The PDK used here is IHP SG13G2 with a modified .lib file: the timing, capacitance and power values were changed, while the .lef, .gds and wire RC files are unchanged. All results below are for the modified .lib, and differ from what the original PDK gives.

$ cat config.mk
export PLATFORM = ihp-sg13g2
export DESIGN_NAME = tracer
export DESIGN_NICKNAME = d
export VERILOG_FILES = /design/src/rtl/dtb_pkg.sv /design/src/rtl/tracer.sv
export SDC_FILE = /design/constraint.sdc
export NUM_CORES = 1
export LEC_CHECK = 0
export BUFFER_PORTS_ARGS = -buffer_cell sg13g2_buf_2
export CORE_MARGIN = 20
export CORE_UTILIZATION = 59
export DETAILED_ROUTE_END_ITERATION = 16
export GPL_TIMING_DRIVEN = 1
export HOLD_SLACK_MARGIN = 0.05
export LIB_FILES = /design/modified/sg13g2_stdcell_typ_1p20V_25C.lib
export PLACE_DENSITY = 0.82
export SYNTH_ARGS = -nofsm -noshare
export SYNTH_HDL_FRONTEND = slang
export SYNTH_SLANG_ARGS = --single-unit
$ cat constraint.sdc
create_clock -name CLK_I -period 1.49 [get_ports CLK_I]
set_clock_uncertainty 0.1 [all_clocks]
set_input_delay 0.447 -clock CLK_I [delete_from_list [all_inputs] [get_ports CLK_I]]
set_output_delay 0.447 -clock CLK_I [all_outputs]
set_load 0.05 [all_outputs]
$ cat src/rtl/dtb_pkg.sv
// dtb_pkg: shared sizes, stream FSM states and lane helpers for the trace front end
package dtb_pkg;
  localparam int TRB_WIDTH       = 64;
  localparam int TRB_MAX_TRACES  = 8;
  localparam int TRB_NTRACE_BITS = 2;
  localparam int TRB_POS_BITS    = $clog2(TRB_WIDTH);
  localparam int TRB_CNT_BITS    = TRB_POS_BITS + 1;
  typedef enum logic [1:0] {EMPTY, WAIT, FULL} stream_state_e;
  function automatic logic [TRB_CNT_BITS-1:0] lanes(input logic [TRB_NTRACE_BITS-1:0] code);
    return TRB_CNT_BITS'(1) << code;
  endfunction
  function automatic logic [TRB_MAX_TRACES-1:0] lane_mask(input logic [TRB_NTRACE_BITS-1:0] code);
    return ~({TRB_MAX_TRACES{1'b1}} << lanes(code));
  endfunction
endpackage

$ cat src/rtl/tracer.sv
// tracer: packs trace lanes into logger words, or serialises logger words back onto the lanes
module tracer
  import dtb_pkg::*;
(
  input  logic                       CLK_I,
  input  logic                       RST_NI,
  input  logic                       MODE_I,
  input  logic [TRB_NTRACE_BITS-1:0] NTRACE_I,
  input  logic [TRB_MAX_TRACES-1:0]  TRACE_I,
  input  logic                       TRG_I,
  output logic [TRB_MAX_TRACES-1:0]  TRACE_O,
  output logic                       TRACE_VALID_O,
  output logic                       STORE_O,
  input  logic                       STORE_PERM_I,
  output logic [TRB_WIDTH-1:0]       DATA_O,
  output logic [TRB_POS_BITS-1:0]    EVENT_POS_O,
  output logic                       TRG_EVENT_O,
  input  logic                       TRG_DELAYED_I,
  output logic                       LOAD_REQUEST_O,
  input  logic                       LOAD_GRANT_I,
  input  logic [TRB_WIDTH-1:0]       DATA_I,
  output logic                       DROP_O
);
  logic                       mode_q, mode_d;
  logic [TRB_NTRACE_BITS-1:0] ntrace_q, ntrace_d;
  logic [TRB_CNT_BITS-1:0]    cnt_q, cnt_d;
  logic [TRB_WIDTH-1:0]       shreg_q, shreg_d, pf_q, pf_d, data_q, data_d;
  stream_state_e              state_q, state_d;
  logic                       store_q, store_d, req_q, req_d, drop_q, drop_d, trg_q, trg_d;
  logic [TRB_POS_BITS-1:0]    pos_q, pos_d;
  logic                       chg, cap, last, drain;
  logic [TRB_CNT_BITS-1:0]    n;
  logic [TRB_MAX_TRACES-1:0]  mask;
  logic [TRB_WIDTH-1:0]       packed_w;

  // cnt_q counts packed bits in trace mode and bits still to shift out in stream mode
  always_comb begin
    n = lanes(ntrace_q);
    mask = lane_mask(ntrace_q);
    chg = MODE_I != mode_q || NTRACE_I != ntrace_q;
    cap = !mode_q && !chg && STORE_PERM_I && !TRG_DELAYED_I;
    last = cnt_q + n == TRB_CNT_BITS'(TRB_WIDTH);
    drain = state_q == FULL && cnt_q <= n;
    packed_w = shreg_q | (TRB_WIDTH'(TRACE_I & mask) << cnt_q);
    mode_d = MODE_I;
    ntrace_d = NTRACE_I;
    cnt_d = cnt_q;
    shreg_d = shreg_q;
    pf_d = pf_q;
    data_d = data_q;
    state_d = state_q;
    store_d = 1'b0;
    req_d = 1'b0;
    drop_d = drop_q || (!mode_q && !STORE_PERM_I && !TRG_DELAYED_I);
    trg_d = trg_q || (cap && TRG_I);
    pos_d = cap && TRG_I && !trg_q ? cnt_q[TRB_POS_BITS-1:0] : pos_q;
    if (chg) begin
      cnt_d = '0;
      shreg_d = '0;
      pf_d = '0;
      state_d = EMPTY;
    end else if (cap) begin
      cnt_d = last ? '0 : cnt_q + n;
      shreg_d = last ? '0 : packed_w;
      data_d = last ? packed_w : data_q;
      store_d = last;
    end else if (mode_q) begin
      cnt_d = cnt_q == '0 ? cnt_q : cnt_q - n;
      shreg_d = shreg_q >> n;
      req_d = state_q == EMPTY;
      pf_d = state_q == WAIT && LOAD_GRANT_I ? DATA_I : pf_q;
      state_d = state_q == EMPTY ? WAIT : state_q == WAIT && LOAD_GRANT_I ? FULL : drain ? EMPTY : state_q;
      if (drain) begin
        shreg_d = pf_q;
        cnt_d = TRB_CNT_BITS'(TRB_WIDTH);
      end
    end
  end

  always_ff @(posedge CLK_I or negedge RST_NI) begin
    if (!RST_NI) begin
      mode_q <= 1'b0;
      ntrace_q <= '0;
      cnt_q <= '0;
      shreg_q <= '0;
      pf_q <= '0;
      data_q <= '0;
      state_q <= EMPTY;
      store_q <= 1'b0;
      req_q <= 1'b0;
      drop_q <= 1'b0;
      trg_q <= 1'b0;
      pos_q <= '0;
    end else begin
      mode_q <= mode_d;
      ntrace_q <= ntrace_d;
      cnt_q <= cnt_d;
      shreg_q <= shreg_d;
      pf_q <= pf_d;
      data_q <= data_d;
      state_q <= state_d;
      store_q <= store_d;
      req_q <= req_d;
      drop_q <= drop_d;
      trg_q <= trg_d;
      pos_q <= pos_d;
    end
  end

  assign TRACE_VALID_O = mode_q && cnt_q != '0;
  assign TRACE_O = TRACE_VALID_O ? shreg_q[TRB_MAX_TRACES-1:0] & mask : '0;
  assign STORE_O = store_q;
  assign DATA_O = data_q;
  assign EVENT_POS_O = pos_q;
  assign TRG_EVENT_O = trg_q;
  assign LOAD_REQUEST_O = req_q;
  assign DROP_O = drop_q;
endmodule

$ cat ihp-sg13g2_excerpts/config.mk
# From ihp-sg13g2/config.mk (excerpt)
# The design's config.mk overrides what is set with ?=.
export DONT_USE_CELLS += \
sg13g2_lgcp_1 \
sg13g2_sighold \
sg13g2_slgcp_1 \
sg13g2_dfrbp_2
export MIN_ROUTING_LAYER    ?= Metal2
export MAX_ROUTING_LAYER    ?= Metal5
$ cat ihp-sg13g2_excerpts/tech.lef
# From ihp-sg13g2/lef/sg13g2_tech.lef (excerpt)
LAYER Metal1
  TYPE ROUTING ;
  DIRECTION HORIZONTAL ;
  PITCH 0.42 ;
  WIDTH 0.16 ;
END Metal1
LAYER Metal2
  TYPE ROUTING ;
  DIRECTION VERTICAL ;
  PITCH 0.48 ;
  WIDTH 0.20 ;
END Metal2
LAYER Metal3
  TYPE ROUTING ;
  DIRECTION HORIZONTAL ;
  PITCH 0.42 ;
  WIDTH 0.20 ;
END Metal3
LAYER Metal4
  TYPE ROUTING ;
  DIRECTION VERTICAL ;
  PITCH 0.48 ;
  WIDTH 0.20 ;
END Metal4
LAYER Metal5
  TYPE ROUTING ;
  DIRECTION HORIZONTAL ;
  PITCH 0.42 ;
  WIDTH 0.20 ;
END Metal5
# From ihp-sg13g2/lef/sg13g2_stdcell.lef (excerpt)
SITE CoreSite
  CLASS CORE ;
  SIZE 0.48 BY 3.78 ;
END CoreSite
$ cat ihp-sg13g2_excerpts/setRC.tcl
# From ihp-sg13g2/setRC.tcl (excerpt)
# Resistance in kohm and capacitance in pF, per um of wire. Final timing uses extracted values instead.
set_layer_rc -layer Metal2 -resistance 2.53519E-03 -capacitance 1.69121E-04
set_layer_rc -layer Metal3 -resistance 1.54329E-03 -capacitance 1.82832E-04
set_layer_rc -layer Metal4 -resistance 6.31424E-04 -capacitance 1.66454E-04
set_layer_rc -layer Metal5 -resistance 6.84051E-04 -capacitance 8.57431E-05
set_wire_rc -signal -resistance 2.07259E-03 -capacitance 1.73072E-04
set_wire_rc -clock -resistance 2.48603E-03 -capacitance 1.44812E-04
$ cat ihp-sg13g2_excerpts/modified/cells.lib
/* Modified .lib (not the original IHP SG13G2 values) */
/* An excerpt, not the whole library; the values are the modified ones that the flow read. It holds,
   for a selection of cell families, the type with the most instances after synthesis of run 1. It
   also covers part of the worst setup path after layout of run 1. Some of that path's arcs have
   their delay table, with only the index points near the path's slews and loads. The other tables
   are samples, cut to their first index points. Everything else is left out. */
/* /design/modified/sg13g2_stdcell_typ_1p20V_25C.lib (modified) */
library (sg13g2_stdcell_typ_1p20V_25C) {
  delay_model : table_lookup;
  capacitive_load_unit (1,pf);
  leakage_power_unit : "1pW";
  time_unit : "1ns";
  voltage_unit : "1V";
  nom_voltage : 1.2;
  power_lut_template (POWER_7x7ds1) {
    variable_1 : input_transition_time;
    variable_2 : total_output_net_capacitance;
  }
  lu_table_template (TIMING_DELAY_7x7ds1) {
    variable_1 : input_net_transition;
    variable_2 : total_output_net_capacitance;
  }
  power_lut_template (passive_POWER_7x1ds1) {
    variable_1 : input_transition_time;
  }
  cell (sg13g2_a21oi_1) {
    area : 9.072;
    cell_leakage_power : 258.718;
    pin (Y) {
      direction : "output";
      function : "!((A1*A2)+B1)";
      max_capacitance : 0.3;
      internal_power () {
        related_pin : "B1";
        rise_power (POWER_7x7ds1) {
          index_1 ("0.0186, 0.0966");
          index_2 ("0.001, 0.0234");
          values ( \
            "0.0040127, 0.00481332", \
            "0.00390634, 0.00436802" \
          );
        }
      }
    }
    pin (A1) {
      direction : "input";
      capacitance : 0.00256183;
    }
    pin (A2) {
      direction : "input";
      capacitance : 0.00259207;
    }
    pin (B1) {
      direction : "input";
      capacitance : 0.00244655;
    }
  }
  cell (sg13g2_a21oi_2) {
    area : 14.5152;
    pin (Y) {
      direction : "output";
      function : "!((A1*A2)+B1)";
      max_capacitance : 0.6;
      timing () {
        related_pin : "A1";
        timing_sense : negative_unate;
        timing_type : combinational;
        cell_fall (TIMING_DELAY_7x7ds1) {
          index_1 ("0.0186, 0.0966");
          index_2 ("0.001, 0.0468");
          values ( \
            "0.0292365, 0.108239", \
            "0.0516164, 0.142285" \
          );
        }
      }
    }
    pin (A1) {
      direction : "input";
      capacitance : 0.00494108;
    }
    pin (A2) {
      direction : "input";
      capacitance : 0.00516824;
    }
    pin (B1) {
      direction : "input";
      capacitance : 0.00479409;
    }
  }
  cell (sg13g2_and2_1) {
    area : 9.072;
    cell_leakage_power : 194.03;
    pin (X) {
      direction : "output";
      function : "(A*B)";
      max_capacitance : 0.3;
      timing () {
        related_pin : "B";
        timing_sense : positive_unate;
        timing_type : combinational;
        cell_rise (TIMING_DELAY_7x7ds1) {
          index_1 ("0.0966, 0.174, 0.3294");
          index_2 ("0.001, 0.0234");
          values ( \
            "0.0722652, 0.121704", \
            "0.0872306, 0.13752", \
            "0.108817, 0.160899" \
          );
        }
      }
    }
    pin (A) {
      direction : "input";
      capacitance : 0.00233916;
    }
    pin (B) {
      direction : "input";
      capacitance : 0.00233323;
    }
  }
  cell (sg13g2_and3_1) {
    area : 12.7008;
    pin (X) {
      direction : "output";
      function : "(A*B*C)";
      max_capacitance : 0.3;
      timing () {
        related_pin : "C";
        timing_sense : positive_unate;
        timing_type : combinational;
        cell_fall (TIMING_DELAY_7x7ds1) {
          index_1 ("0.0186, 0.0966");
          index_2 ("0.001, 0.0234, 0.039");
          values ( \
            "0.0490786, 0.0907437, 0.115849", \
            "0.0763946, 0.11857, 0.143772" \
          );
        }
      }
    }
    pin (A) {
      direction : "input";
      capacitance : 0.00233286;
    }
    pin (B) {
      direction : "input";
      capacitance : 0.00231326;
    }
    pin (C) {
      direction : "input";
      capacitance : 0.00232068;
    }
  }
  cell (sg13g2_buf_1) {
    area : 7.2576;
    cell_leakage_power : 279.102;
    pin (X) {
      direction : "output";
      function : "A";
      max_capacitance : 0.3;
      timing () {
        related_pin : "A";
        timing_sense : positive_unate;
        timing_type : combinational;
        cell_fall (TIMING_DELAY_7x7ds1) {
          index_1 ("0.0186, 0.0966");
          index_2 ("0.0234, 0.039, 0.0648");
          values ( \
            "0.0636557, 0.0842367, 0.118099", \
            "0.0838602, 0.10448, 0.13837" \
          );
        }
      }
    }
    pin (A) {
      direction : "input";
      capacitance : 0.00208232;
    }
  }
  cell (sg13g2_buf_2) {
    area : 9.072;
    pin (X) {
      direction : "output";
      function : "A";
      max_capacitance : 0.6;
      timing () {
        related_pin : "A";
        timing_sense : positive_unate;
        timing_type : combinational;
        cell_fall (TIMING_DELAY_7x7ds1) {
          index_1 ("0.0186, 0.0966");
          index_2 ("0.001, 0.0468, 0.078, 0.1296");
          values ( \
            "0.0360181, 0.0723151, 0.0930465, 0.126959", \
            "0.0574239, 0.0944879, 0.115269, 0.149161" \
          );
        }
      }
    }
    pin (A) {
      direction : "input";
      capacitance : 0.00240972;
    }
  }
  cell (sg13g2_dfrbpq_1) {
    area : 48.9888;
    cell_leakage_power : 1143.56;
    pin (Q) {
      direction : "output";
      function : "IQ";
      max_capacitance : 0.3;
      timing () {
        related_pin : "CLK";
        timing_sense : non_unate;
        timing_type : rising_edge;
        cell_fall (TIMING_DELAY_7x7ds1) {
          index_1 ("0.0186, 0.0966");
          index_2 ("0.039, 0.0648, 0.108");
          values ( \
            "0.136489, 0.168481, 0.222014", \
            "0.157698, 0.189673, 0.243121" \
          );
        }
      }
    }
    pin (CLK) {
      direction : "input";
      capacitance : 0.00293586;
      internal_power () {
        rise_power (passive_POWER_7x1ds1) {
          index_1 ("0.0186, 0.0966, 0.174");
          values ( \
            "0.0143608, 0.0138587, 0.013893" \
          );
        }
      }
    }
    pin (D) {
      direction : "input";
      capacitance : 0.0015048;
    }
    pin (RESET_B) {
      direction : "input";
      capacitance : 0.00539186;
    }
    ff (IQ,IQN) {
      clear : "RESET_B'";
      clocked_on : "CLK";
      next_state : "D";
    }
  }
  cell (sg13g2_inv_1) {
    area : 5.4432;
    cell_leakage_power : 80.0141;
    pin (Y) {
      direction : "output";
      function : "!(A)";
      max_capacitance : 0.3;
      timing () {
        related_pin : "A";
        timing_sense : negative_unate;
        timing_type : combinational;
        cell_rise (TIMING_DELAY_7x7ds1) {
          index_1 ("0.0186, 0.0966");
          index_2 ("0.001, 0.0234");
          values ( \
            "0.0133671, 0.055183", \
            "0.0258917, 0.0827964" \
          );
        }
      }
    }
    pin (A) {
      direction : "input";
      capacitance : 0.0028101;
    }
  }
  cell (sg13g2_mux2_1) {
    area : 18.144;
    cell_leakage_power : 421.24;
    pin (X) {
      direction : "output";
      function : "(!S*A0)+(S*A1)";
      max_capacitance : 0.3;
      timing () {
        related_pin : "A0";
        timing_sense : positive_unate;
        timing_type : combinational;
        cell_rise (TIMING_DELAY_7x7ds1) {
          index_1 ("0.0186, 0.0966, 0.174");
          index_2 ("0.001, 0.0234");
          values ( \
            "0.0715415, 0.135491", \
            "0.103701, 0.167952", \
            "0.125585, 0.190644" \
          );
        }
      }
    }
    pin (A0) {
      direction : "input";
      capacitance : 0.00316983;
    }
    pin (A1) {
      direction : "input";
      capacitance : 0.00328846;
    }
    pin (S) {
      direction : "input";
      capacitance : 0.00575735;
    }
  }
  cell (sg13g2_nand2_1) {
    area : 7.2576;
    cell_leakage_power : 182.803;
    pin (Y) {
      direction : "output";
      function : "!(A*B)";
      max_capacitance : 0.3;
      timing () {
        related_pin : "A";
        timing_sense : negative_unate;
        timing_type : combinational;
        cell_rise (TIMING_DELAY_7x7ds1) {
          index_1 ("0.0186, 0.0966");
          index_2 ("0.001, 0.0234");
          values ( \
            "0.0159026, 0.0608022", \
            "0.0305939, 0.0906591" \
          );
        }
      }
      internal_power () {
        related_pin : "B";
        rise_power (POWER_7x7ds1) {
          index_1 ("0.0186, 0.0966");
          index_2 ("0.001, 0.0234, 0.039");
          values ( \
            "0.00343349, 0.00369318, 0.00364974", \
            "0.00316497, 0.00345357, 0.00346272" \
          );
        }
      }
    }
    pin (A) {
      direction : "input";
      capacitance : 0.00288593;
    }
    pin (B) {
      direction : "input";
      capacitance : 0.00297812;
    }
  }
  cell (sg13g2_nor2_1) {
    area : 7.2576;
    cell_leakage_power : 179.944;
    pin (Y) {
      direction : "output";
      function : "!(A+B)";
      max_capacitance : 0.3;
    }
    pin (A) {
      direction : "input";
      capacitance : 0.00340556;
    }
    pin (B) {
      direction : "input";
      capacitance : 0.00326935;
    }
  }
  cell (sg13g2_nor3_2) {
    area : 16.3296;
    pin (Y) {
      direction : "output";
      function : "!(A+B+C)";
      max_capacitance : 0.6;
      timing () {
        related_pin : "A";
        timing_sense : negative_unate;
        timing_type : combinational;
        cell_rise (TIMING_DELAY_7x7ds1) {
          index_1 ("0.0186, 0.0966");
          index_2 ("0.001, 0.0468, 0.078");
          values ( \
            "0.0691222, 0.271768, 0.407711", \
            "0.0939415, 0.298852, 0.435287" \
          );
        }
      }
    }
    pin (A) {
      direction : "input";
      capacitance : 0.00645085;
    }
    pin (B) {
      direction : "input";
      capacitance : 0.00644202;
    }
    pin (C) {
      direction : "input";
      capacitance : 0.00624047;
    }
  }
  cell (sg13g2_o21ai_1) {
    area : 9.072;
    cell_leakage_power : 216.554;
    pin (Y) {
      direction : "output";
      function : "!((A1+A2)*B1)";
      max_capacitance : 0.3;
      timing () {
        related_pin : "A1";
        timing_sense : negative_unate;
        timing_type : combinational;
        cell_rise (TIMING_DELAY_7x7ds1) {
          index_1 ("0.0186, 0.0966, 0.174");
          index_2 ("0.001, 0.0234, 0.039");
          values ( \
            "0.0621626, 0.207973, 0.307815", \
            "0.0886739, 0.23811, 0.338215", \
            "0.105912, 0.263901, 0.364373" \
          );
        }
      }
    }
    pin (A1) {
      direction : "input";
      capacitance : 0.00404586;
    }
    pin (A2) {
      direction : "input";
      capacitance : 0.00400872;
    }
    pin (B1) {
      direction : "input";
      capacitance : 0.00385156;
    }
  }
  cell (sg13g2_or3_1) {
    area : 12.7008;
    cell_leakage_power : 247.504;
    pin (X) {
      direction : "output";
      function : "(A+B+C)";
      max_capacitance : 0.3;
      timing () {
        related_pin : "A";
        timing_sense : positive_unate;
        timing_type : combinational;
        cell_rise (TIMING_DELAY_7x7ds1) {
          index_1 ("0.0186, 0.0966, 0.174");
          index_2 ("0.001, 0.0234, 0.039");
          values ( \
            "0.0471262, 0.0965038, 0.128412", \
            "0.0769727, 0.126638, 0.158517", \
            "0.0972645, 0.147727, 0.179579" \
          );
        }
      }
    }
    pin (A) {
      direction : "input";
      capacitance : 0.00285365;
    }
    pin (B) {
      direction : "input";
      capacitance : 0.00278039;
    }
    pin (C) {
      direction : "input";
      capacitance : 0.00264339;
    }
  }
  cell (sg13g2_xnor2_1) {
    area : 14.5152;
    cell_leakage_power : 447.964;
    pin (Y) {
      direction : "output";
      function : "!(A^B)";
      max_capacitance : 0.3;
      timing () {
        related_pin : "A";
        timing_sense : non_unate;
        timing_type : combinational;
        cell_rise (TIMING_DELAY_7x7ds1) {
          index_1 ("0.0186, 0.0966, 0.174");
          index_2 ("0.001, 0.0234, 0.039");
          values ( \
            "0.0364454, 0.124898, 0.185152", \
            "0.0548983, 0.146451, 0.206949", \
            "0.0663616, 0.165066, 0.226087" \
          );
        }
      }
    }
    pin (A) {
      direction : "input";
      capacitance : 0.00567801;
    }
    pin (B) {
      direction : "input";
      capacitance : 0.00513919;
    }
  }
}
The following results are with the modified .lib, not the original.
# Word-level counts from Yosys, hierarchy flattened
# Cells that the tools add are included.
# word_totals
ff_bits	214
wordCells	87
output_inout_bits	83
input_bits	81
# classes
mux	27
n_shift	4
add_sub_neg	2
n_reduce_logical	29
order_cmp	1
bitwise	5
eq_ne	7
# op_table
cell	count
two-way mux 64 bit	9
bitwise OR 64 bit	1
<< shifter 8 x 7 -> 64 bit	1
>> shifter 64 x 7 -> 64 bit	1
two-way mux 7 bit	6
bitwise AND 8 bit	2
two-way mux 2 bit	6
logical AND 1 bit	10
AND reduction 3 bit	3
two-way mux 8 bit	1
NOT 8 bit	1
<< shifter 8 x 7 -> 8 bit, first input constant	1
adder 7 bit	1
== test 7 bit, second input constant	1
<= comparator 7 bit	1
zero test 7 bit	1
nonzero test 7 bit	1
<< shifter 1 x 2 -> 7 bit, first input constant	1
subtractor 7 bit	1
zero test 1 bit	5
two-way mux 1 bit	5
!= test 4 bit, second input constant	1
nonzero test 2 bit	2
nonzero test 4 bit	1
other kinds (10)	12

# Depth between registers and ports, before layout
# Gate-level depths: netlist of run 1.
# depth
word_depth	9
mapped_depth	12
ltp_nobuf	7

# Worst setup path after synthesis of run 1
# No wires, ideal clock.
# synth_timing
path_type	input to register
start	in TRACE_I[6]
end	reg shreg_q[18]
setup_time_ns	0.066
required_time_ns	1.324
t_arrival_ns	1.161
slack_ns	0.163
n_path_buf	0
cell_stages	7
path_cell_list	mux2_1 > and2_1 > mux2_1 > mux2_1 > a221oi_1 > o21ai_1 > a21o_1
# synth_between
elab_chain_len	6
# synth_rtl
item	line	rtl
start, declared	tracer.sv:9	input logic [TRB_MAX_TRACES-1:0] TRACE_I,
bitwise AND 8 bit	tracer.sv:44	packed_w = shreg_q | (TRB_WIDTH'(TRACE_I & mask) << cnt_q);
<< shifter 8 x 7 -> 64 bit	tracer.sv:44	
bitwise OR 64 bit	tracer.sv:44	
two-way mux 64 bit	tracer.sv:64	shreg_d = last ? '0 : packed_w;
two-way mux 64 bit	tracer.sv:62	end else if (cap) begin
two-way mux 64 bit	tracer.sv:57	if (chg) begin
end signal, assigned	tracer.sv:98	shreg_q <= shreg_d;
end, declared	tracer.sv:27	logic [TRB_WIDTH-1:0] shreg_q, shreg_d, pf_q, pf_d, data_q, data_d;
# No other way between the ends.
# A chain may end at the register's enable or synchronous reset.

# Worst setup path after layout of run 1
# layout_timing
start	reg cnt_q[5]
end	out TRACE_O[2]
# layout_between
elab_chain_len	3
# layout_rtl
item	line	rtl
start, declared	tracer.sv:26	logic [TRB_CNT_BITS-1:0] cnt_q, cnt_d;
start signal, assigned	tracer.sv:97	cnt_q <= cnt_d;
nonzero test 7 bit	tracer.sv:110	assign TRACE_VALID_O = mode_q && cnt_q != '0;
logical AND 1 bit	tracer.sv:110	
two-way mux 8 bit	tracer.sv:111	assign TRACE_O = TRACE_VALID_O ? shreg_q[TRB_MAX_TRACES-1:0] & mask : '0;
end, declared	tracer.sv:11	output logic [TRB_MAX_TRACES-1:0] TRACE_O,
# No other way between the ends.

# The excerpt's cells in the synthesized netlist of run 1
# synth_cells_by_type
cell	count	total_area_um2
nand2_1	281	2039.4
dfrbpq_1	214	10483.6
a21oi_1	175	1587.6
o21ai_1	140	1270.1
buf_1	140	1016.1
mux2_1	83	1506.0
and2_1	39	353.8
nor2_1	30	217.7
buf_2	26	235.9
inv_1	18	98.0
xnor2_1	8	116.1
and3_1	7	88.9
nor3_2	6	98.0
a21oi_2	3	43.5
or3_1	2	25.4
other types (22)	212	4065.1
all cells	1384	23245.1

# Cell delays on the worst setup path of the routed design of run 1
# Extracted parasitics: loads include the wires, and delays are computed at the effective capacitance, not at the whole load.
# layout_path_start
path_type	register to output
launch_clk_at_ns	0.1608
# layout_path_arcs
cell	arc	edge_in_out	wire_delay_in_ns	input_transition_ns	load_pF	arc_delay_ns	t_out_ns
dfrbpq_1	CLK to Q	rise to fall	0.0000	0.0154	0.0533	0.1524	0.3131
nor3_2	A to Y	fall to rise	0.0012	0.0942	0.0107	0.1365	0.4508
and2_1	B to X	rise to rise	0.0001	0.1019	0.0076	0.0879	0.5389
a21oi_2	A1 to Y	rise to fall	0.0000	0.0314	0.0070	0.0434	0.5823
buf_1	A to X	fall to fall	0.0001	0.0399	0.0464	0.0990	0.6814
and3_1	C to X	fall to fall	0.0011	0.0874	0.0086	0.0875	0.7700
buf_2	A to X	fall to fall	0.0001	0.0275	0.0545	0.0794	0.8496
# layout_path_end
t_arrival_ns	0.8504
required_time_ns	0.9430
slack_ns	0.0926

The following results are with the modified .lib, not the original.
==> results of run 1 <==
power by group:
| part | switching, mW | internal, mW |
|---|---|---|
| Combinational | 0.491 | 0.603 |
| Clock | 1.62 | 5.76 |
| Sequential | 0.0184 | 10.2 |
registers in the layout (all words and copies together) (netlist names):
signal / flops
EVENT_POS_O: 6
cnt_q: 7
pf_q: 64
shreg_q: 64
DATA_O: 64
state_q: 2
LOAD_REQUEST_O: 1
DROP_O: 1
TRG_EVENT_O: 1
STORE_O: 1
mode_q: 1
ntrace_q: 2
path summary, 6_finish.rpt:
check | start | to | slack [ns] | depth (start not counted)
setup / recovery | cnt_q[5] | TRACE_O[2] | 0.09 | 6
hold / removal | DATA_O[59] | DATA_O[59] | 0.07 | 2
setup reg to reg | cnt_q[3] | DATA_O[58] | 0.10 | 10
hold reg to reg | DATA_O[59] | DATA_O[59] | 0.07 | 2
max in group asynchronous | RST_NI | shreg_q[53] | 0.65 | 4
min in group asynchronous | RST_NI | shreg_q[63] | 0.43 | 2
worst max-delay path: cells and delay by family, from the launching register on:
family / cells / cell delay (ns)
and+or+nand+nor: 3 / 0.32
buffers and inverters: 2 / 0.18
AOI/OAI and AO/OA: 1 / 0.04
DFF: 1 / 0.15
cell usage in the layout (no fill, tap or decap), types with 13 or more instances in the layout:
| cell type | synthesis | final |
|---|---|---|
| mux4_1 | 57 | 57 |
| nand2_1 | 281 | 281 |
| a22oi_1 | 25 | 25 |
| buf_16 | 0 | 28 |
| dfrbpq_1 | 214 | 214 |
| a21o_1 | 17 | 17 |
| buf_2 | 26 | 195 |
| inv_1 | 18 | 18 |
| and2_1 | 39 | 39 |
| nor2_1 | 30 | 30 |
| o21ai_1 | 140 | 140 |
| buf_1 | 140 | 198 |
| a21oi_1 | 175 | 175 |
| nor3_1 | 15 | 15 |
| nor2b_1 | 13 | 13 |
| a221oi_1 | 30 | 30 |
| mux2_1 | 83 | 83 |
per-stage QoR:
step	area [µm²]	util, %	hold WS (ns)
after floorplan	23200	-	0.0610
after global placement	25200	65.8	0.0654
after detailed placement	25200	65.8	0.0684
after CTS	26600	69.5	0.0707
after global routing	26600	69.5	0.0782
final	26600	69.5	0.0694
per-layer routing:
layer | global-route usage (%) | vias to the layer above | share of wire, %
Metal3 | 22.1 | 557 | 48
Metal5 | 0 | - | 0.27
Metal1 | - | 5582 | -
Metal4 | 1.52 | 30 | 7.3
Metal2 | 29.2 | 5489 | 44
Yosys cell counts, drive strengths merged (5+ instances only):
master,count
nand3,11
buf,183
and2,39
nor2,33
o21ai,140
nor4,5
nand2b,8
a21o,17
mux4,57
a21oi,178
and3,7
mux2,83
a22oi,25
nor2b,15
inv,20
nor3,21
a221oi,30
dfrbpq,214
xnor2,8
nand2,281
area by class of cell:
cell class                 count  area share, %
inverter                      20          0.424
multi-input combinational    967           41.8
sequential                   214           39.5
clock inverter                 1         0.0273
timing repair buffer         407           13.0
clock buffer                  33           5.23
kinds of logic after synthesis:
kind of cell	share of synthesized area, %
buffers and inverters	7.17
xor gates and xnor gates	0.562
DFF	45.1
muxes	15.8
and+or+nand+nor	14.9
AOI/OAI and AO/OA	16.4
==> impl_metrics.csv, run 1 <==
group,metric,value,unit
timing,min_period,1.40,ns
timing,setup_slack,0.0926,ns
floorplanning,fp.dieW,238,µm
final_layout,fin_nets,1723,
routing,wl,57500,µm
floorplanning,std_cell_rows,51,
clocking,clk_path_buf_depth,3,
placement,io_buffer_count,163,
routing,metal2_length,25600,µm
routing,ant_nets,0,
clocking,cts_tree,"done",
grt,grt_overflow_total,0,
placement,place_ws,-0.0333,ns
setup_path,crit_required,0.94,ns
power,leakagePower,1430,nW
timing,period_share,93.8,%
yosys,synth-seq-cells,214,
routing,viasPerCell,7.10,
setup_path,path_max_fanout,8,
routing,dr_wl_metal3,27600,µm
grt,grt_pass1_wl,86300,µm
setup_path,setup.worst_path.class,"reg -> out",
timing,hold_viol,0,
final_layout,multiInputGateArea,11100,µm²
routing,firstDrtPassIters,5,
timing,fmax,716,MHz
clocking,clkTransAtPathRegs,0.02,ns
power,p_total,18.7,mW
timing,finalSetupViolations,0,
timing,slew_viol_final,0,
floorplanning,core_area,38200,µm²
yosys,synth_top_area_share,45.1,%
setup_path,crit_chain,"nor3_2 -> and2_1 -> a21oi_2 -> buf_1 -> and3_1 -> buf_2",
setup_path,endpoint_kind,"output port",
grt,grt_use_total,13.0,%
clocking,cts-root-buf,"buf_8",
final_layout,fillers,1776,
yosys,syn-cell-area,23200,µm²
routing,drcViolationCount,0,
yosys,ys_seq_area_share,45.1,%
placement,gp_congestion,0.574,
floorplanning,tap_cells,0,
setup_path,max_stage_delay,0.15,ns
placement,dp_hpwl,45600,µm
yosys,ys_warn_count,1,
final_layout,syn_to_final_growth,14.2,%
yosys,avgSynthCellArea,16.8,µm²
floorplanning,initial_core_util,60.8,%
clocking,worstSkewPairLatency,0.16,ns
run_status,status,"finished clean",
floorplanning,dieArea,56900,µm²
grt,grt_pass1_vias,11600,
final_layout,antenna_cells,0,
yosys,synthFlopType,"dfrbpq_1",
yosys,synthTopCellsByArea,"dfrbpq_1, mux4_1, nand2_1, a21oi_1, mux2_1",
yosys,syn_nets,1465,
final_layout,final-seq-area,10500,µm²
floorplanning,io_pins,164,
clocking,htreeDepth,2,
clocking,post-cts-setup-buffer-count,0,
yosys,synth.distinct_cells,37,
setup_path,cp-start-kind,"register",
power,p_per_area,703,nW/µm²
routing,wl_per_cell,35.0,µm
clocking,hold_buffers,0,
clocking,cts_sinks,214,
grt,antenna_found_initial,0,
final_layout,final_cells,1642,
timing,fanout_violations,0,
timing,worst_slew_pin_slew,0.298,ns
clocking,cts_buffers,32,
flow_run,max_cap_violations,0,
power,ir_drop,17.7,mV
setup_path,crit_slowest_cell,"dfrbpq_1",
routing,dr_wl_metal4,4220,µm
routing,drt_iter0_markers,815,
clocking,post_cts_resized,0,
timing,max-slew-margin-rel,88.1,%
yosys,netlist_instances,1384,
timing,tns,0,ns
final_layout,final_layout_size_suffix_gt1_share,16.0,%
setup_path,cp.arrival,0.85,ns
worst_hold_path,hold_class,"reg -> reg",
timing,rsz0062_at_grt,"no",
floorplanning,die-height,238,µm
placement,placedCellCount,1608,
grt,grt_max_degree,9,
routing,num_vias,11700,
yosys,yosys.area.top_type,"dfrbpq_1",
Note: power is estimated with default switching activity, not from simulation.
==> inputs of run 2 (changes only) <==
--- a/config.mk
+++ b/config.mk
@@ -7,12 +7,13 @@
 export LEC_CHECK = 0
 export BUFFER_PORTS_ARGS = -buffer_cell sg13g2_buf_2
 export CORE_MARGIN = 20
-export CORE_UTILIZATION = 59
+export CORE_UTILIZATION = 60
+export CTS_BUF_LIST = sg13g2_buf_8
 export DETAILED_ROUTE_END_ITERATION = 16
 export GPL_TIMING_DRIVEN = 1
 export HOLD_SLACK_MARGIN = 0.05
 export LIB_FILES = /design/modified/sg13g2_stdcell_typ_1p20V_25C.lib
-export PLACE_DENSITY = 0.82
+export PLACE_DENSITY = 0.83
 export SYNTH_ARGS = -nofsm -noshare
 export SYNTH_HDL_FRONTEND = slang
 export SYNTH_SLANG_ARGS = --single-unit
The following results are with the modified .lib, not the original.
==> run 2 against run 1 <==
Effect of this change: die area down 1.4%; worst hold slack better by 0.0016 ns; core utilization down 0.30 points; non-clock buffer count up 26; critical endpoint unchanged; power down 15%; highest routed layer unchanged.
==> impl_metrics.csv, run 2 (synthesis gave the netlist of run 1 again) <==
group,metric,value,unit
clocking,cts_tree,"done",
clocking,cts-root-buf,"buf_8",
placement,placedCellCount,1634,
floorplanning,std_cell_rows,51,
setup_path,cp-start-kind,"register",
timing,hold_viol,0,
timing,period_share,97.2,%
clocking,cts_sinks,214,
timing,fmax,690,MHz
timing,min_period,1.45,ns
clocking,htreeDepth,2,
routing,dr_wl_metal3,27200,µm
clocking,cts_buffers,32,
timing,fanout_violations,0,
clocking,worstSkewPairLatency,0.15,ns
grt,grt_use_total,13.1,%
floorplanning,fp.dieW,237,µm
routing,firstDrtPassIters,5,
final_layout,final_layout_size_suffix_gt1_share,15.9,%
clocking,clk_path_buf_depth,3,
grt,grt_max_degree,9,
final_layout,post-route-util,69.2,%
worst_hold_path,holdPathStages,2,
timing,max-slew-margin-rel,87.0,%
setup_path,max_stage_delay,0.13,ns
power,ir_drop,10.5,mV
worst_hold_path,hold_class,"reg -> reg",
placement,dp_hpwl,45700,µm
power,p_per_area,607,nW/µm²
grt,grt_pass1_vias,11500,
grt,grt_overflow_total,0,
routing,top_layer_used,"Metal5",
floorplanning,tap_cells,0,
grt,antenna_found_initial,0,
power,p_total,15.9,mW
floorplanning,io_pins,164,
final_layout,antenna_cells,0,
routing,num_vias,11800,
clocking,clkTransAtPathRegs,0.02,ns
setup_path,cp.arrival,0.90,ns
setup_path,crit_slowest_cell,"dfrbpq_1",
timing,slew_viol_final,0,
routing,drt_iter0_markers,1157,
timing,hold_ws,0.0709,ns
timing,tns,0,ns
routing,dr_wl_metal4,4510,µm
floorplanning,die-height,237,µm
floorplanning,dieArea,56100,µm²
timing,worst_slew_pin_slew,0.325,ns
timing,finalSetupViolations,0,
routing,metal2_length,24800,µm
setup_path,ff2ff_path_depth,10,
power,leakagePower,1400,nW
final_layout,final_cell_mix,"nand2_1, buf_1, dfrbpq_1",
floorplanning,core_area,37800,µm²
final_layout,final_common_cell,"nand2_1",
routing,drcViolationCount,0,
final_layout,syn_to_final_growth,12.6,%
run_status,status,"finished clean",
placement,gp_congestion,0.542,
final_layout,final_cells,1669,
floorplanning,initial_core_util,61.4,%
final_layout,fin_nets,1749,
routing,wl,56800,µm
setup_path,setup.worst_path.class,"reg -> out",
setup_path,crit_required,0.94,ns
routing,viasPerCell,7.09,
routing,wl_per_cell,34.0,µm
routing,ant_nets,0,
flow_run,max_cap_violations,0,
setup_path,crit_chain,"buf_1 -> nor2_2 -> and2_2 -> a21oi_2 -> buf_2 -> and3_1 -> buf_2",
setup_path,cpMostUsedCell,"buf_2",
setup_path,path_max_fanout,7,
placement,io_buffer_count,163,
setup_path,endpoint_kind,"output port",
grt,grt_pass1_wl,85000,µm
-- run 2: cell types whose count changed in the layout (fill, tap and decap cells not counted) --
cell / previous run / this run
buf_2: 195 / 198
buf_16: 28 / 0
inv_2: 3 / 2
buf_4: 8 / 4
and2_1: 39 / 37
inv_1: 18 / 20
buf_1: 198 / 221
and2_2: 0 / 2
buf_8: 11 / 43
-- run 2: repair_timing --
item	CTS	global route
setup endpoints to repair	3	8
hold buffers	0	0
setup buffers	0	0
resized for setup	1	2
-- run 2: path summary, 6_finish.rpt --
check,from,end,slack (ns)
worst max-delay path,cnt_q[2],TRACE_O[2],0.04
min in group asynchronous,RST_NI,pf_q[9],0.35
worst min-delay path,DATA_O[60],DATA_O[60],0.07
worst max register to register,cnt_q[2],DATA_O[25],0.10
worst min register to register,DATA_O[60],DATA_O[60],0.07
max in group asynchronous,RST_NI,shreg_q[16],0.62
-- run 2: where the power goes --
group	switching, mW	internal (mW)	total, mW
sequential	0.0202	10.2	10.2
clock	1.43	3.18	4.60
combinational	0.492	0.618	1.11
total	1.94	14.0	15.9
-- run 2: final cells by class --
class                           instances  area, µm²
Clock inverter                          2       10.9
Multi-Input combinational cell        967      11100
Fill cell                            1758      11700
Inverter                               20        112
Clock buffer                           33        778
Sequential cell                       214      10500
Timing Repair Buffer                  433       3690
-- run 2: metrics by stage --
step / cell area (µm²) / setup slack, ns
global placement: 25400 / 0.0222
finish: 26200 / 0.0415
detailed placement: 25400 / -0.0365
CTS: 26200 / 0.00942
global route: 26200 / -0.00147
floorplan: 23200 / 0.163
-- run 2: worst max-delay path: cells and delay by family, from the launching register on --
| family | cells | cell delay, ns |
|---|---|---|
| AO/OA/AOI/OAI | 1 | 0.07 |
| AND/OR/NAND/NOR | 3 | 0.27 |
| flip-flops | 1 | 0.13 |
| buffers and inverters | 3 | 0.29 |
-- run 2: per-layer routing --
layer | track usage, % | vias to the layer above
Metal2 | 29.5 | 5502
Metal5 | 0 | -
Metal4 | 1.44 | 41
Metal1 | - | 5638
Metal3 | 22.3 | 651
==> inputs of run 3 (changes only) <==
==> constraint.sdc (replaced) <==
create_clock -name CLK_I -period 1.48 [get_ports CLK_I]
set_clock_uncertainty 0.1 [all_clocks]
set_input_delay 0.444 -clock CLK_I [delete_from_list [all_inputs] [get_ports CLK_I]]
set_output_delay 0.444 -clock CLK_I [all_outputs]
set_load 0.05 [all_outputs]
The following results are with the modified .lib, not the original.
==> run 3 against run 2 <==
Effect of this change: power up 0.86%; sequential share of layout area down 0.13 points; first-iteration DRC count down 9.4%; final cell count about the same; core utilization up 0.22 points; final area up 0.32%; critical path depth up 3; via count up 0.48%; die area unchanged.
==> impl_metrics.csv, run 3 (synthesis gave the netlist of run 1 again) <==
group,metric,value,unit
routing,wl_per_cell,34.3,µm
power,power_frac_seq,63.9,%
routing,dr_wl_metal3,27100,µm
worst_hold_path,hold_start,"DATA_O[37]",
final_layout,final_cells,1668,
routing,dr_wl_metal4,4700,µm
worst_hold_path,hold_class,"reg -> reg",
final_layout,final_common_cell,"nand2_1",
grt,antenna_found_initial,0,
placement,place_ws,-0.0148,ns
routing,firstDrtPassIters,6,
final_layout,multiInputGateArea,11100,µm²
clocking,post_cts_resized,0,
timing,setup_slack,0.0710,ns
timing,finalSetupViolations,0,
clocking,cts_tree,"done",
routing,drt_iter0_markers,1048,
clocking,post-cts-setup-buffer-count,0,
power,power.switching,1.97,mW
floorplanning,fp.dieW,237,µm
timing,fanout_violations,0,
grt,grt_pass1_wl,85500,µm
grt,grt_pass1_vias,11700,
run_status,status,"finished clean",
clocking,worstSkewPairLatency,0.15,ns
power,swShare,12.3,%
clocking,cts_buffers,32,
final_layout,fin_nets,1749,
setup_path,endpoint_kind,"register",
clocking,cts_sinks,214,
setup_path,setup.worst_path.class,"reg -> reg",
floorplanning,die-height,237,µm
clocking,clk_path_buf_depth,3,
timing,hold_viol,0,
setup_path,cp-start-kind,"register",
timing,period_share,95.2,%
power,ir_drop,9.37,mV
setup_path,crit_start,"cnt_q[3]",
setup_path,crit_required,1.45,ns
floorplanning,std_cell_rows,51,
timing,worst_slew_pin_slew,0.318,ns
timing,max-slew-margin-rel,87.3,%
timing,fmax,710,MHz
floorplanning,core_area,37800,µm²
power,comb_power_share,7.0,%
final_layout,final-seq-area,10500,µm²
routing,drcViolationCount,0,
floorplanning,io_pins,164,
routing,num_vias,11900,
setup_path,max_stage_delay,0.21,ns
final_layout,final_cell_mix,"nand2_1, dfrbpq_1, buf_1",
power,leakagePower,1400,nW
floorplanning,initial_core_util,61.4,%
timing,min_period,1.41,ns
clocking,hold_buffers,0,
setup_path,rr_startpoint,"cnt_q[3]",
setup_path,path_max_fanout,8,
floorplanning,dieArea,56100,µm²
placement,gp_congestion,0.540,
final_layout,syn_to_final_growth,13.0,%
placement,placedCellCount,1634,
routing,ant_nets,0,
setup_path,cp.arrival,1.38,ns
grt,grt_use_total,13.2,%
power,internal_power,14.1,mW
routing,wl,57300,µm
routing,viasPerCell,7.13,
final_layout,fillers,1760,
timing,slew_viol_final,0,
clocking,htreeDepth,2,
timing,rsz0062_at_grt,"no",
floorplanning,tap_cells,0,
power,p_per_area,610,nW/µm²
setup_path,crit_slowest_cell,"nor2b_2",
routing,metal2_length,25000,µm
power,clkPwrFrac,29.1,%
flow_run,max_cap_violations,0,
final_layout,final_layout_size_suffix_gt1_share,16.7,%
grt,grt_max_degree,9,
clocking,clkTransAtPathRegs,0.02,ns
placement,dp_hpwl,46400,µm
placement,io_buffer_count,163,
final_layout,antenna_cells,0,
clocking,cts-root-buf,"buf_8",
setup_path,crit_chain,"buf_1 -> nor2b_2 -> nand3_1 -> o21ai_1 -> nand3_1 -> buf_4 -> buf_4 -> buf_2 -> buf_1 -> o21ai_1",
grt,grt_overflow_total,0,
run 3: power by group through the flow:
stage	Sequential [mW]	Clock, mW	Combinational [mW]
floorplan	10.3	0	0.658
global placement	10.3	0	1.09
detailed placement	10.3	0	1.10
CTS	10.2	4.64	1.11
global route	10.2	4.84	1.18
finish	10.2	4.66	1.13
run 3: stage by stage:
step | hold slack, ns | setup TNS, ns | power, mW | utilization, % | instance area (µm²)
after global routing | 0.0811 | 0 | 16.3 | 69.4 | 26300
after detailed placement | 0.0682 | -0.0326 | 11.4 | 67.3 | 25500
after floorplan | 0.0610 | 0 | 11.0 | - | 23200
after CTS | 0.0716 | 0 | 16.0 | 69.4 | 26300
after global placement | 0.0660 | 0 | 11.4 | 67.3 | 25500
final | 0.0694 | 0 | 16.0 | 69.4 | 26300
run 3: final timing paths:
kind	endpoint	slack, ns	cells past startpoint
worst min-delay path	DATA_O[37]	0.07	2
worst max-delay path	DATA_O[56]	0.07	10
max in group asynchronous	pf_q[53]	0.61	4
worst max register to register	DATA_O[56]	0.07	10
worst min register to register	DATA_O[37]	0.07	2
min in group asynchronous	shreg_q[56]	0.38	2
run 3: routing by layer:
layer | vias up | global-route usage, % | part of all wire [%]
Metal5 | - | 0.244 | 0.78
Metal4 | 39 | 1.36 | 8.2
Metal3 | 694 | 22.0 | 47
Metal2 | 5509 | 30.1 | 44
Metal1 | 5647 | - | -
run 3: area by class of cell:
cell class	instances	area share, %
Clock buffer	33	2.96
Multi-Input combinational cell	967	42.3
Sequential cell	214	39.9
Timing Repair Buffer	433	14.4
Inverter	20	0.428
Clock inverter	1	0.0276
run 3: worst max-delay path, delay by kind of cell (launching register included):
kind	cells	cell delay (ns)
AND/OR/NAND/NOR	3	0.46
buffers and inverters	5	0.39
AO/OA/AOI/OAI	2	0.22
flip-flops	1	0.15
